**config.mk**
```make
export PLATFORM = asap7
export DESIGN_NAME = uart_rx_os
export DESIGN_NICKNAME = d
export VERILOG_FILES = /design/src/rtl/uart_rx_os.sv
export SDC_FILE = /design/constraint.sdc
export NUM_CORES = 1
export LEC_CHECK = 0
export BUFFER_PORTS_ARGS = -buffer_cell BUFx2_ASAP7_75t_R
export CORE_ASPECT_RATIO = 1.4
export CORE_UTILIZATION = 48
export CORNER = BC
export CTS_BUF_LIST = BUFx16f_ASAP7_75t_R
export DETAILED_ROUTE_END_ITERATION = 16
export PLACE_DENSITY = 0.67
export SLEW_MARGIN = 20
export SYNTH_ARGS = -nofsm -noshare
export SYNTH_HDL_FRONTEND = slang
export SYNTH_SLANG_ARGS = --single-unit
```
**constraint.sdc**
```tcl
# times in ps, capacitances in fF
create_clock -name clk -period 580 [get_ports clk]
set_clock_uncertainty 5 [all_clocks]
set_input_delay 116 -clock clk [delete_from_list [all_inputs] [get_ports clk]]
set_output_delay 116 -clock clk [all_outputs]
set_load 5 [all_outputs]
```
**src/rtl/uart_rx_os.sv**
```systemverilog
// Oversampling UART receiver with majority-vote sampling, parity/frame/break detection and a small receive FIFO.
// Push lands one clk after the last stop-bit vote; the consumer stalls the FIFO via ready, and rts rises at DEPTH-1 words.
module uart_rx_os #(
  parameter int CLK_FREQ   = 12000000,
  parameter int BAUD_RATE  = 115200,
  parameter int OVERSAMPLE = 8,
  parameter int DATA_BITS  = 8,
  parameter int PARITY     = 0,
  parameter int STOP_BITS  = 1,
  parameter int FIFO_DEPTH = 4
) (
  input  logic                 clk,
  input  logic                 reset_n,
  input  logic                 rx,
  output logic [DATA_BITS-1:0] data_out,
  output logic                 valid,
  input  logic                 ready,
  output logic                 parity_err,
  output logic                 frame_err,
  output logic                 overrun,
  output logic                 break_det,
  output logic                 rts,
  output logic                 busy
);

  localparam int DIV = (CLK_FREQ + BAUD_RATE * OVERSAMPLE / 2) / (BAUD_RATE * OVERSAMPLE);
  localparam int DW  = (DIV > 2) ? $clog2(DIV) : 1;
  localparam int OW  = $clog2(OVERSAMPLE);
  localparam int BW  = $clog2(DATA_BITS);
  localparam int AW  = $clog2(FIFO_DEPTH);
  localparam int EW  = DATA_BITS + 2;
  localparam int H   = OVERSAMPLE / 2;

  localparam logic [2:0] ST_IDLE   = 3'd0;
  localparam logic [2:0] ST_START  = 3'd1;
  localparam logic [2:0] ST_DATA   = 3'd2;
  localparam logic [2:0] ST_PARITY = 3'd3;
  localparam logic [2:0] ST_STOP   = 3'd4;
  localparam logic [2:0] ST_BREAK  = 3'd5;

  if (DIV < 2) begin : g_div_check
    $error("uart_rx_os: clock divider DIV must be at least 2");
  end

  logic                 rx_meta, rx_sync, rx_prev;
  logic [DW-1:0]        div_cnt;
  logic [OW-1:0]        os_cnt;
  logic [2:0]           state;
  logic [BW-1:0]        bit_idx;
  logic                 stop_idx;
  logic [DATA_BITS-1:0] shreg;
  logic                 par_flag, par_bit, frm_flag;
  logic                 samp_a, samp_b;

  logic tick, bit_end, vote_now, vote, start_edge, exp_par, last_stop, is_break, push;
  logic [EW-1:0] push_dat;

  always_ff @(posedge clk or negedge reset_n) begin
    if (!reset_n) begin
      rx_meta <= 1'b1;
      rx_sync <= 1'b1;
      rx_prev <= 1'b1;
    end else begin
      rx_meta <= rx;
      rx_sync <= rx_meta;
      rx_prev <= rx_sync;
    end
  end

  assign start_edge = (state == ST_IDLE) && rx_prev && !rx_sync;
  assign tick       = (div_cnt == DW'(DIV - 1));
  assign bit_end    = tick && (os_cnt == OW'(OVERSAMPLE - 1));
  assign vote_now   = tick && (os_cnt == OW'(H + 1));
  assign vote       = (samp_a & samp_b) | (samp_a & rx_sync) | (samp_b & rx_sync);

  // Restarting both counters on the start edge puts every vote window mid-bit.
  always_ff @(posedge clk or negedge reset_n) begin
    if (!reset_n) begin
      div_cnt <= '0;
      os_cnt  <= '0;
      samp_a  <= 1'b1;
      samp_b  <= 1'b1;
    end else begin
      if (start_edge) begin
        div_cnt <= '0;
        os_cnt  <= '0;
      end else if (tick) begin
        div_cnt <= '0;
        os_cnt  <= bit_end ? '0 : os_cnt + 1'b1;
        if (os_cnt == OW'(H - 1)) samp_a <= rx_sync;
        if (os_cnt == OW'(H))     samp_b <= rx_sync;
      end else begin
        div_cnt <= div_cnt + 1'b1;
      end
    end
  end

  assign exp_par   = (PARITY == 1) ? ~(^shreg) : ^shreg;
  assign last_stop = (stop_idx == 1'(STOP_BITS - 1));
  assign is_break  = (state == ST_STOP) && vote_now && !stop_idx && !vote &&
                     (shreg == '0) && !par_bit;
  assign push      = (state == ST_STOP) && vote_now && last_stop && !is_break;
  assign push_dat  = {frm_flag | ~vote, par_flag, shreg};
  assign busy      = (state != ST_IDLE);

  always_ff @(posedge clk or negedge reset_n) begin
    if (!reset_n) begin
      state     <= ST_IDLE;
      bit_idx   <= '0;
      stop_idx  <= 1'b0;
      shreg     <= '0;
      par_flag  <= 1'b0;
      par_bit   <= 1'b0;
      frm_flag  <= 1'b0;
      break_det <= 1'b0;
    end else begin
      break_det <= 1'b0;
      case (state)
        ST_IDLE: begin
          if (start_edge) begin
            state    <= ST_START;
            bit_idx  <= '0;
            stop_idx <= 1'b0;
            par_flag <= 1'b0;
            par_bit  <= 1'b0;
            frm_flag <= 1'b0;
          end
        end
        ST_START: begin
          if (vote_now && vote) state <= ST_IDLE;
          else if (bit_end)     state <= ST_DATA;
        end
        ST_DATA: begin
          if (vote_now) shreg <= {vote, shreg[DATA_BITS-1:1]};
          if (bit_end) begin
            if (bit_idx == BW'(DATA_BITS - 1)) state <= (PARITY != 0) ? ST_PARITY : ST_STOP;
            else                               bit_idx <= bit_idx + 1'b1;
          end
        end
        ST_PARITY: begin
          if (vote_now) begin
            par_bit  <= vote;
            par_flag <= (vote != exp_par);
          end
          if (bit_end) state <= ST_STOP;
        end
        ST_STOP: begin
          // Leaving at the last vote rather than the bit end lets the next start edge be caught early.
          if (is_break) begin
            break_det <= 1'b1;
            state     <= ST_BREAK;
          end else if (push) begin
            state <= ST_IDLE;
          end else begin
            if (vote_now && !vote) frm_flag <= 1'b1;
            if (bit_end)           stop_idx <= 1'b1;
          end
        end
        ST_BREAK: begin
          if (rx_sync) state <= ST_IDLE;
        end
        default: state <= ST_IDLE;
      endcase
    end
  end

  logic [EW-1:0] mem [FIFO_DEPTH];
  logic [AW:0]   wr_ptr, rd_ptr, occ;
  logic [EW-1:0] head;
  logic          empty, full, pop, wr_en;

  assign empty = (wr_ptr == rd_ptr);
  assign full  = (wr_ptr[AW] != rd_ptr[AW]) && (wr_ptr[AW-1:0] == rd_ptr[AW-1:0]);
  assign pop   = !empty && ready;
  assign wr_en = push && (!full || pop);
  assign occ   = wr_ptr - rd_ptr;
  assign head  = mem[rd_ptr[AW-1:0]];

  always_ff @(posedge clk) begin
    if (wr_en) mem[wr_ptr[AW-1:0]] <= push_dat;
  end

  always_ff @(posedge clk or negedge reset_n) begin
    if (!reset_n) begin
      wr_ptr  <= '0;
      rd_ptr  <= '0;
      overrun <= 1'b0;
    end else begin
      if (wr_en) wr_ptr <= wr_ptr + 1'b1;
      if (pop)   rd_ptr <= rd_ptr + 1'b1;
      overrun <= push && full && !pop;
    end
  end

  assign valid      = !empty;
  assign data_out   = valid ? head[DATA_BITS-1:0] : '0;
  assign parity_err = valid & head[DATA_BITS];
  assign frame_err  = valid & head[DATA_BITS+1];
  assign rts        = (occ >= (AW+1)'(FIFO_DEPTH - 1));

endmodule

```
==> results of run 1 <==
## per-stage QoR
stage	cell area (um2)	total power, mW	hold slack [ps]	util
CTS	67.8	0.786	24.5	0.539
detailed placement	64.4	0.555	27.1	0.512
finish	67.8	0.784	24.2	0.539
global placement	64.4	0.552	26.3	0.512
floorplan	62.7	0.516	25.8	-
global route	67.8	0.806	26.7	0.539
## power by group through the flow
stage / logic (mW) / clock network (mW) / registers (mW)
detailed placement: 0.313 / 0 / 0.241
CTS: 0.314 / 0.235 / 0.237
finish: 0.313 / 0.233 / 0.237
global placement: 0.311 / 0 / 0.241
global route: 0.324 / 0.242 / 0.240
floorplan: 0.289 / 0 / 0.227
## synth_stat cells
library cell,n,area [um2]
NOR2x2,1,0.146
OR2x2,2,0.175
NOR2x1,8,0.700
AOI21x1,44,5.13
AO22x1,1,0.131
OR3x1,11,0.962
AND4x2,1,0.117
AO31x2,5,1.17
MAJx2,1,0.131
NOR3x2,1,0.292
TIEHIx1,1,0.0437
DFFHQNx1,40,11.7
OR5x2,1,0.131
NAND3x1,2,0.321
AND4x1,9,0.919
INVx3,1,0.0729
AOI211x1,1,0.175
INVx1,51,2.23
BUFx2,22,1.60
OA21x2,55,5.61
OA211x2,21,2.45
AND3x1,16,1.40
AO32x1,3,0.350
BUFx6f,3,0.437
BUFx3,5,0.437
AO221x1,2,0.292
AND2x2,17,1.49
NAND2x1,28,2.45
OAI21x1,1,0.117
OR4x1,6,0.612
XNOR2x2,17,2.73
DFFASRHQNx1,38,14.4
AO21x1,7,0.612
AND5x1,6,0.700
OR5x1,3,0.350
XOR2x2,3,0.481
## cell families after synthesis
logic type	count (synthesis)	synth area share
compound gates	140	0.263
xor+xnor	20	0.0526
fa+ha+maj	1	0.00215
buf+inv	82	0.0784
flops	78	0.427
other cells	1	0.000717
simple gates	112	0.176
## sequential cells by signal (all words and copies together) (netlist names), 3 cells and up
signal	flops
mem	40
shreg	8
div_cnt	4
bit_idx	3
os_cnt	3
rd_ptr	3
state	3
wr_ptr	3
## area by class of cell
class	count	area share
Multi-Input combinational cell	273	0.445
Clock inverter	7	0.00646
Timing Repair Buffer	19	0.0207
Inverter	52	0.0340
Tap cell	98	0.0422
Clock buffer	9	0.0426
Tie cell	38	0.0245
Sequential cell	78	0.385
## per-layer routing
metal / track usage / up-vias / wire, um
M1: - / 1528 / -
M2: 0.156 / 2188 / 401
M3: 0.176 / 119 / 591
M4: 0.0175 / 27 / 55
M5: 0.0210 / 2 / 22
M6: 0 / 0 / 0
M7: 0 / - / 0
## worst min-delay path by stage
stage                     startpoint       to  cells after the start
after floorplan              rx_meta  rx_sync                      1
after global placement       rx_meta  rx_sync                      1
after detailed placement     rx_meta  rx_sync                      1
after CTS                    rx_meta  rx_sync                      1
after global routing         rx_meta  rx_sync                      1
final                        rx_meta  rx_sync                      1
## worst max-delay path, delay by kind of cell (launching register included)
kind            cells  cell delay [ps]
compound gates      1               33
buf+inv             2               84
flops               1               75
simple gates        1               27
==> impl_metrics.py, run 1 <==
metrics = {
    "route": {
        "initialDrtViolationCount": 113,
        "vias": 3864,
        "drtPass1Iterations": 3,
        "drc": 0,
        "avgRoutedWirePerCell_um": 1.87,
        "via_per_inst": 6.73,
        "routed_wl_mm": 1.07,
        "postRouteAntennaNets": 0,
    },
    "logic_synthesis": {
        "synthCells": 434,
        "syn_area_um2": 61.0,
        "synth-seq-area-share": 0.427,
        "yosys_warnings": 1,
        "ys_ff_latch": 78,
        "avgSynthCellArea_um2": 0.141,
        "ys_types": 36,
    },
    "cts": {
        "cts_tree": "done",
        "htreeDepth": 3,
        "cts_resized": 0,
        "cts_num_sinks": 78,
        "insertion_delay_ps": 38,
        "cts_setup_buffers": 0,
        "cts_hold_buf": 0,
        "path_clk_slew_ps": 9,
        "cts-root-buf": "BUFx16f",
        "cts-buffers-inserted": 9,
        "cts_buffer_depth": 2,
    },
    "placement": {
        "place_ws_ps": 242,
        "dp_cells": 558,
        "portBuffers": 18,
        "dp_hpwl_um": 763,
        "place_congestion": 0.545,
    },
    "power": {
        "peakVddDrop_v": 0.00479,
        "clock_power_share": 0.298,
        "p_seq_frac": 0.303,
        "switching_share": 0.363,
        "p_sw_uw": 285,
        "internal_power_uw": 499,
        "p_leak_nw": 39.5,
        "power.density_nw_per_um2": 11600,
        "p_comb_frac": 0.399,
    },
    "sta": {
        "setup_tns_ps": 0,
        "layout_min_cycle_time_ps": 380,
        "setup_viol": 0,
        "fin_crit_sh": 0.655,
        "tightest_slew_ps": 145,
        "rsz0062_at_grt": "no",
        "hold_viol": 0,
        "fmax_mhz": 2630,
        "maxSlewHeadroom": 0.547,
        "setup_slack_ps": 200,
        "drv_slew": 0,
    },
    "floorplan": {
        "start_util": 0.485,
        "ios": 19,
        "num_rows": 49,
        "dieHeight_um": 15.3,
        "die_area_um2": 177,
        "core-area_um2": 126,
        "die_w_um": 11.5,
    },
    "setup_path": {
        "crit_chain": "INVx1 > OA21x2 > OR4x1 > BUFx2",
        "regToRegSetupSlack_ps": 258,
        "critPathLaunch": "wr_ptr[1]",
        "start_kind": "flip-flop",
        "worst-setup-path-type": "reg2out",
        "cp_max_fo": 15,
        "slowest_delay_ps": 75,
        "worstReg2RegEnd": "wr_ptr[2]",
        "critPathArrivalTime_ps": 259,
        "timing.rr.start": "rd_ptr[1]",
        "endpoint": "rts",
        "reg2reg_depth": 6,
        "critPathRequiredTime_ps": 459,
        "critPathSlowestCell": "DFFASRHQNx1",
        "end_kind": "primary output",
    },
    "outcome": {
        "status": "completed",
    },
    "layout": {
        "n_fill_cell": 675,
        "layout_common_cells": "OA21x2, INVx1, AOI21x1",
        "diodes": 0,
        "seq_area_um2": 26.1,
        "final_nets": 475,
        "area_growth_pct": 11.0,
        "final_common_cell": "OA21x2",
        "drive_above_1_share": 0.334,
        "multi_input_area_um2": 30.1,
        "layout.cells.non_filler": 574,
    },
    "run": {
        "drv_cap": 0,
    },
    "global_route": {
        "grt_overflow_total": 0,
        "grt_max_degree": 45,
        "grt_pass1_vias": 3631,
        "grt_pass1_wl_mm": 1.74,
        "track_usage": 0.0770,
    },
    "worst_hold_path": {
        "hold_class": "reg2reg",
    },
}
Power figures use the tool's default switching activity.
==> inputs of run 2 (changes only) <==
--- a/config.mk
+++ b/config.mk
@@ -11,7 +11,7 @@
 export CORNER = BC
 export CTS_BUF_LIST = BUFx16f_ASAP7_75t_R
 export DETAILED_ROUTE_END_ITERATION = 16
-export PLACE_DENSITY = 0.67
+export PLACE_DENSITY = 0.69
 export SLEW_MARGIN = 20
 export SYNTH_ARGS = -nofsm -noshare
 export SYNTH_HDL_FRONTEND = slang
==> constraint.sdc (replaced) <==
# times in ps, capacitances in fF
create_clock -name clk -period 300 [get_ports clk]
set_clock_uncertainty 5 [all_clocks]
set_input_delay 60 -clock clk [delete_from_list [all_inputs] [get_ports clk]]
set_output_delay 60 -clock clk [all_outputs]
set_load 5 [all_outputs]
==> run 2 against run 1 <==
  * Flip-flop and latch count unchanged
  * Critical path depth up 1
  * Final cell count up 3.5%
  * Sequential power is 87% higher
  * Via count is 3.6% higher
  * Global-route usage increased by 0.092 points
  * Hold slack worse by 7.5 ps
  * Count of clock-buffer cells in the layout unchanged
  * Register-to-register slack worse by 220 ps
  * Clock power up 95%
  * First-iteration DRC count down 7.1%
  * Critical path type unchanged
==> impl_metrics.py, run 2 (synthesis gave the netlist of run 1 again) <==
metrics = {
    "outcome": {
        "status": "completed",
    },
    "sta": {
        "rsz0062_at_grt": "no",
        "setup_tns_ps": 0,
        "fin_crit_sh": 0.943,
        "hold_viol": 0,
        "fmax_mhz": 3540,
        "maxSlewHeadroom": 0.660,
        "drv_slew": 0,
        "tightest_slew_ps": 109,
        "setup_viol": 0,
        "layout_min_cycle_time_ps": 283,
    },
    "setup_path": {
        "worst-setup-path-type": "reg2out",
        "end_kind": "primary output",
        "cp_max_fo": 43,
        "critPathArrivalTime_ps": 218,
        "start_kind": "flip-flop",
        "critPathRequiredTime_ps": 235,
    },
    "floorplan": {
        "ios": 19,
        "dieHeight_um": 15.3,
        "die_w_um": 11.5,
        "core-area_um2": 126,
        "num_rows": 49,
        "die_area_um2": 177,
        "start_util": 0.485,
    },
    "layout": {
        "postLayoutCellArea_um2": 69.5,
        "multi_input_area_um2": 30.1,
        "layout.cells.non_filler": 594,
        "area_growth_pct": 13.9,
        "diodes": 0,
        "final_common_cell": "OA21x2",
        "layout_common_cells": "OA21x2, INVx1, AOI21x1",
        "largest_reg_flops": 40,
        "fin_util": 0.553,
        "drive_above_1_share": 0.363,
        "n_fill_cell": 685,
        "seq_area_um2": 26.1,
        "final_nets": 495,
    },
    "cts": {
        "cts_tree": "done",
        "htreeDepth": 3,
        "path_clk_slew_ps": 9,
        "insertion_delay_ps": 38,
        "cts-root-buf": "BUFx16f",
        "cts_buffer_depth": 2,
        "cts_num_sinks": 78,
        "cts_hold_buf": 0,
        "cts-buffers-inserted": 9,
    },
    "route": {
        "top_layer_used": "M5",
        "drc": 0,
        "initialDrtViolationCount": 105,
        "via_per_inst": 6.74,
        "wl_m4_um": 51,
        "wl_m3_um": 611,
        "avgRoutedWirePerCell_um": 1.83,
        "m2_length_um": 402,
        "vias": 4002,
        "drtPass1Iterations": 4,
        "postRouteAntennaNets": 0,
        "routed_wl_mm": 1.09,
    },
    "power": {
        "p_leak_nw": 42.1,
        "power.density_nw_per_um2": 22000,
        "peakVddDrop_v": 0.00728,
    },
    "global_route": {
        "grt_max_degree": 44,
        "grt_pass1_wl_mm": 1.78,
        "track_usage": 0.0779,
        "grt_overflow_total": 0,
        "grt_pass1_vias": 3778,
    },
    "placement": {
        "place_congestion": 0.559,
        "dp_hpwl_um": 800,
        "portBuffers": 18,
        "dp_cells": 576,
        "placed_area_um2": 66.0,
    },
    "worst_hold_path": {
        "hold_class": "in2reg",
    },
    "run": {
        "drv_cap": 0,
    },
}
==> run 2: cell count changes in the layout (fill, tap and decap cells not counted) <==
cell and change:
INVx1 -1, BUFx3 +20, INVx3 +1
==> run 2: worst paths after layout <==
check	start	endpoint	slack, ps	cells after the start
max in group asynchronous	reset_n	frm_flag	202	2
min in group asynchronous	reset_n	div_cnt[1]	32	1
setup / recovery	rd_ptr[1]	data_out[3]	17	5
hold / removal	rx	rx_meta	17	1
hold reg to reg	rx_meta	rx_sync	24	1
setup reg to reg	div_cnt[0]	mem[1][9]	36	6
==> run 2: critical path: stages, from the launching register on <==
cell	delay, ps
DFFASRHQNx1	45
BUFx3	45
NAND2x1	10
OA211x2	29
OA21x2	17
BUFx2	19
==> run 2: layer usage <==
| metal | up-vias | GRT usage |
|---|---|---|
| M3 | 141 | 0.179 |
| M1 | 1569 | - |
| M5 | 0 | 0.0217 |
| M4 | 28 | 0.0197 |
| M6 | 0 | 0 |
| M7 | - | 0 |
| M2 | 2264 | 0.155 |
==> run 2: per-stage QoR <==
stage	setup slack [ps]	total power [mW]	hold slack, ps
floorplan	70.1	0.997	25.8
global placement	37.0	1.07	26.4
detailed placement	35.2	1.08	26.3
CTS	4.21	1.53	15.6
global route	10.0	1.57	13.3
finish	17.2	1.53	16.7
==> run 2: what timing repair did <==
| action | in CTS | in global routing |
|---|---|---|
| endpoints found under the hold margin | 0 | 0 |
| setup buffers | 0 | 2 |
| resized for setup | 0 | 1 |
| endpoints found under the setup margin | 0 | 10 |
==> run 2: cell type report <==
| type | count | area share |
|---|---|---|
| inverters | 52 | 0.0333 |
| flip-flops and latches | 78 | 0.375 |
| repair buffers | 39 | 0.0453 |
| multi-input cells | 273 | 0.433 |
| well taps | 98 | 0.0411 |
| clock inverters | 7 | 0.00650 |
| tie cells | 38 | 0.0239 |
| clock buffers | 9 | 0.0415 |
==> run 2: report_power, final <==
part | switching [mW] | total [mW] | internal (mW)
sequential | 0.0501 | 0.444 | 0.394
clock | 0.173 | 0.454 | 0.281
combinational | 0.334 | 0.633 | 0.299
total | 0.557 | 1.53 | 0.974
==> inputs of run 3 (changes only) <==
==> constraint.sdc (replaced) <==
# times in ps, capacitances in fF
create_clock -name clk -period 300 [get_ports clk]
set_clock_uncertainty 5 [all_clocks]
set_input_delay 30 -clock clk [delete_from_list [all_inputs] [get_ports clk]]
set_output_delay 30 -clock clk [all_outputs]
set_load 5 [all_outputs]
==> run 3 against run 2 <==
  * Setup slack better by 26 ps
  * Critical path depth is 1 lower
  * Power is 5.0% higher
  * Global-route usage is 0.12 points lower
  * Count of clock-buffer cells in the layout is 2 higher
  * First-iteration DRC count is 25% lower
  * Via count is 0.50% lower
  * Sequential power hardly changed
  * Register-to-register slack better by 9.7 ps
  * Hold slack worse by 12 ps
  * Critical endpoint is now data_out[7]
  * Highest routed layer unchanged
==> impl_metrics.py, run 3 (synthesis gave the netlist of run 1 again) <==
metrics = {
    "outcome": {
        "status": "completed",
    },
    "floorplan": {
        "core-area_um2": 126,
        "num_rows": 49,
        "start_util": 0.485,
        "die_w_um": 11.5,
        "dieHeight_um": 15.3,
        "die_area_um2": 177,
        "ios": 19,
    },
    "layout": {
        "drive_above_1_share": 0.362,
        "final_common_cell": "OA21x2",
        "n_fill_cell": 663,
        "diodes": 0,
        "area_growth_pct": 15.1,
        "largest_reg_flops": 40,
        "layout_common_cells": "OA21x2, INVx1, AOI21x1",
        "final_nets": 493,
        "layout.cells.non_filler": 592,
    },
    "cts": {
        "htreeDepth": 3,
        "cts_buffer_depth": 2,
        "cts-buffers-inserted": 9,
        "path_clk_slew_ps": 10,
        "cts_num_sinks": 78,
        "cts_setup_buffers": 0,
        "cts_tree": "done",
        "insertion_delay_ps": 38,
        "cts-root-buf": "BUFx16f",
    },
    "sta": {
        "fin_crit_sh": 0.857,
        "setup_viol": 0,
        "drv_slew": 0,
        "rsz0062_at_grt": "no",
        "fmax_mhz": 3890,
        "maxSlewHeadroom": 0.546,
        "hold_ws_ps": 4.17,
        "hold_viol": 0,
        "layout_min_cycle_time_ps": 257,
        "setup_slack_ps": 42.9,
        "tightest_slew_ps": 145,
        "setup_tns_ps": 0,
    },
    "route": {
        "initialDrtViolationCount": 79,
        "avgRoutedWirePerCell_um": 1.81,
        "drtPass1Iterations": 3,
        "postRouteAntennaNets": 0,
        "via_per_inst": 6.73,
        "routed_wl_mm": 1.07,
        "vias": 3982,
        "drc": 0,
    },
    "placement": {
        "place_congestion": 0.531,
        "dp_cells": 574,
        "dp_hpwl_um": 793,
        "portBuffers": 18,
        "place_ws_ps": 45.6,
    },
    "setup_path": {
        "crit_chain": "BUFx3 > OA211x2 > OA21x2 > BUFx2",
        "cp_max_fo": 43,
        "worstReg2RegEnd": "mem[3][3]",
        "end_kind": "primary output",
        "start_kind": "flip-flop",
        "slowest_delay_ps": 44,
        "timing.rr.start": "div_cnt[0]",
        "regToRegSetupSlack_ps": 46,
        "critPathSlowestCell": "DFFASRHQNx1",
        "reg2reg_depth": 6,
        "critPathRequiredTime_ps": 265,
        "critPathArrivalTime_ps": 222,
        "worst-setup-path-type": "reg2out",
    },
    "power": {
        "power.density_nw_per_um2": 22900,
        "peakVddDrop_v": 0.00716,
        "p_leak_nw": 42.6,
    },
    "worst_hold_path": {
        "hold_class": "in2reg",
        "min_from": "ready",
        "hold_end": "rd_ptr[0]",
        "worst_hold_path.num_cells": 3,
    },
    "global_route": {
        "grt_overflow_total": 0,
        "grt_pass1_vias": 3702,
        "grt_pass1_wl_mm": 1.75,
        "grt_max_degree": 44,
        "track_usage": 0.0766,
    },
    "run": {
        "drv_cap": 0,
    },
}
## run 3: routing by layer
metal	wire length [um]	global-route usage	up-vias
M7	0	0	-
M5	25	0.0255	0
M2	386	0.154	2235
M6	0	0	0
M3	594	0.174	159
M1	-	-	1564
M4	63	0.0164	24
## run 3: critical path: cells and delay by family (launching register included)
kind	cells	cell delay (ps)
DFF	1	44
AOI/OAI and AO/OA	2	61
buffers and inverters	2	54
## run 3: how the worst max path moves through the flow
stage,depth (start not counted),slack (ps),to,start
detailed placement,6,46,mem[3][3],div_cnt[0]
global placement,6,50,mem[3][3],div_cnt[0]
CTS,6,44,rts,wr_ptr[1]
global route,6,38,mem[3][3],div_cnt[0]
finish,4,43,data_out[7],rd_ptr[1]
floorplan,6,70,mem[1][9],div_cnt[1]
## run 3: per-stage QoR
| step | cell area [um2] | total power, mW | util |
|---|---|---|---|
| after floorplan | 62.7 | 0.997 | - |
| after global placement | 65.8 | 1.07 | 0.524 |
| after detailed placement | 65.8 | 1.08 | 0.524 |
| after CTS | 70.2 | 1.61 | 0.559 |
| after global routing | 70.2 | 1.65 | 0.559 |
| final | 70.2 | 1.61 | 0.559 |
## run 3: report_power, final
part | leakage, nW | internal, mW | switching [mW]
Clock | 4.01 | 0.345 | 0.193
Combinational | 29.3 | 0.295 | 0.330
Sequential | 9.28 | 0.394 | 0.0517
## run 3: layout make-up
class	count	area, um2	area share
clock buffers	11	3.53	0.0502
clock inverters	5	0.729	0.0104
inverters	52	2.30	0.0328
multi-input cells	273	30.1	0.429
flip-flops and latches	78	26.1	0.371
well taps	98	2.86	0.0407
tie cells	38	1.66	0.0237
repair buffers	37	2.95	0.0419
## run 3: timing repair
| action | 4_1_cts | 5_1_grt |
|---|---|---|
| hold endpoints to repair | 1 | 0 |
| gates resized for setup | 0 | 0 |
| hold buffers | 2 | 0 |
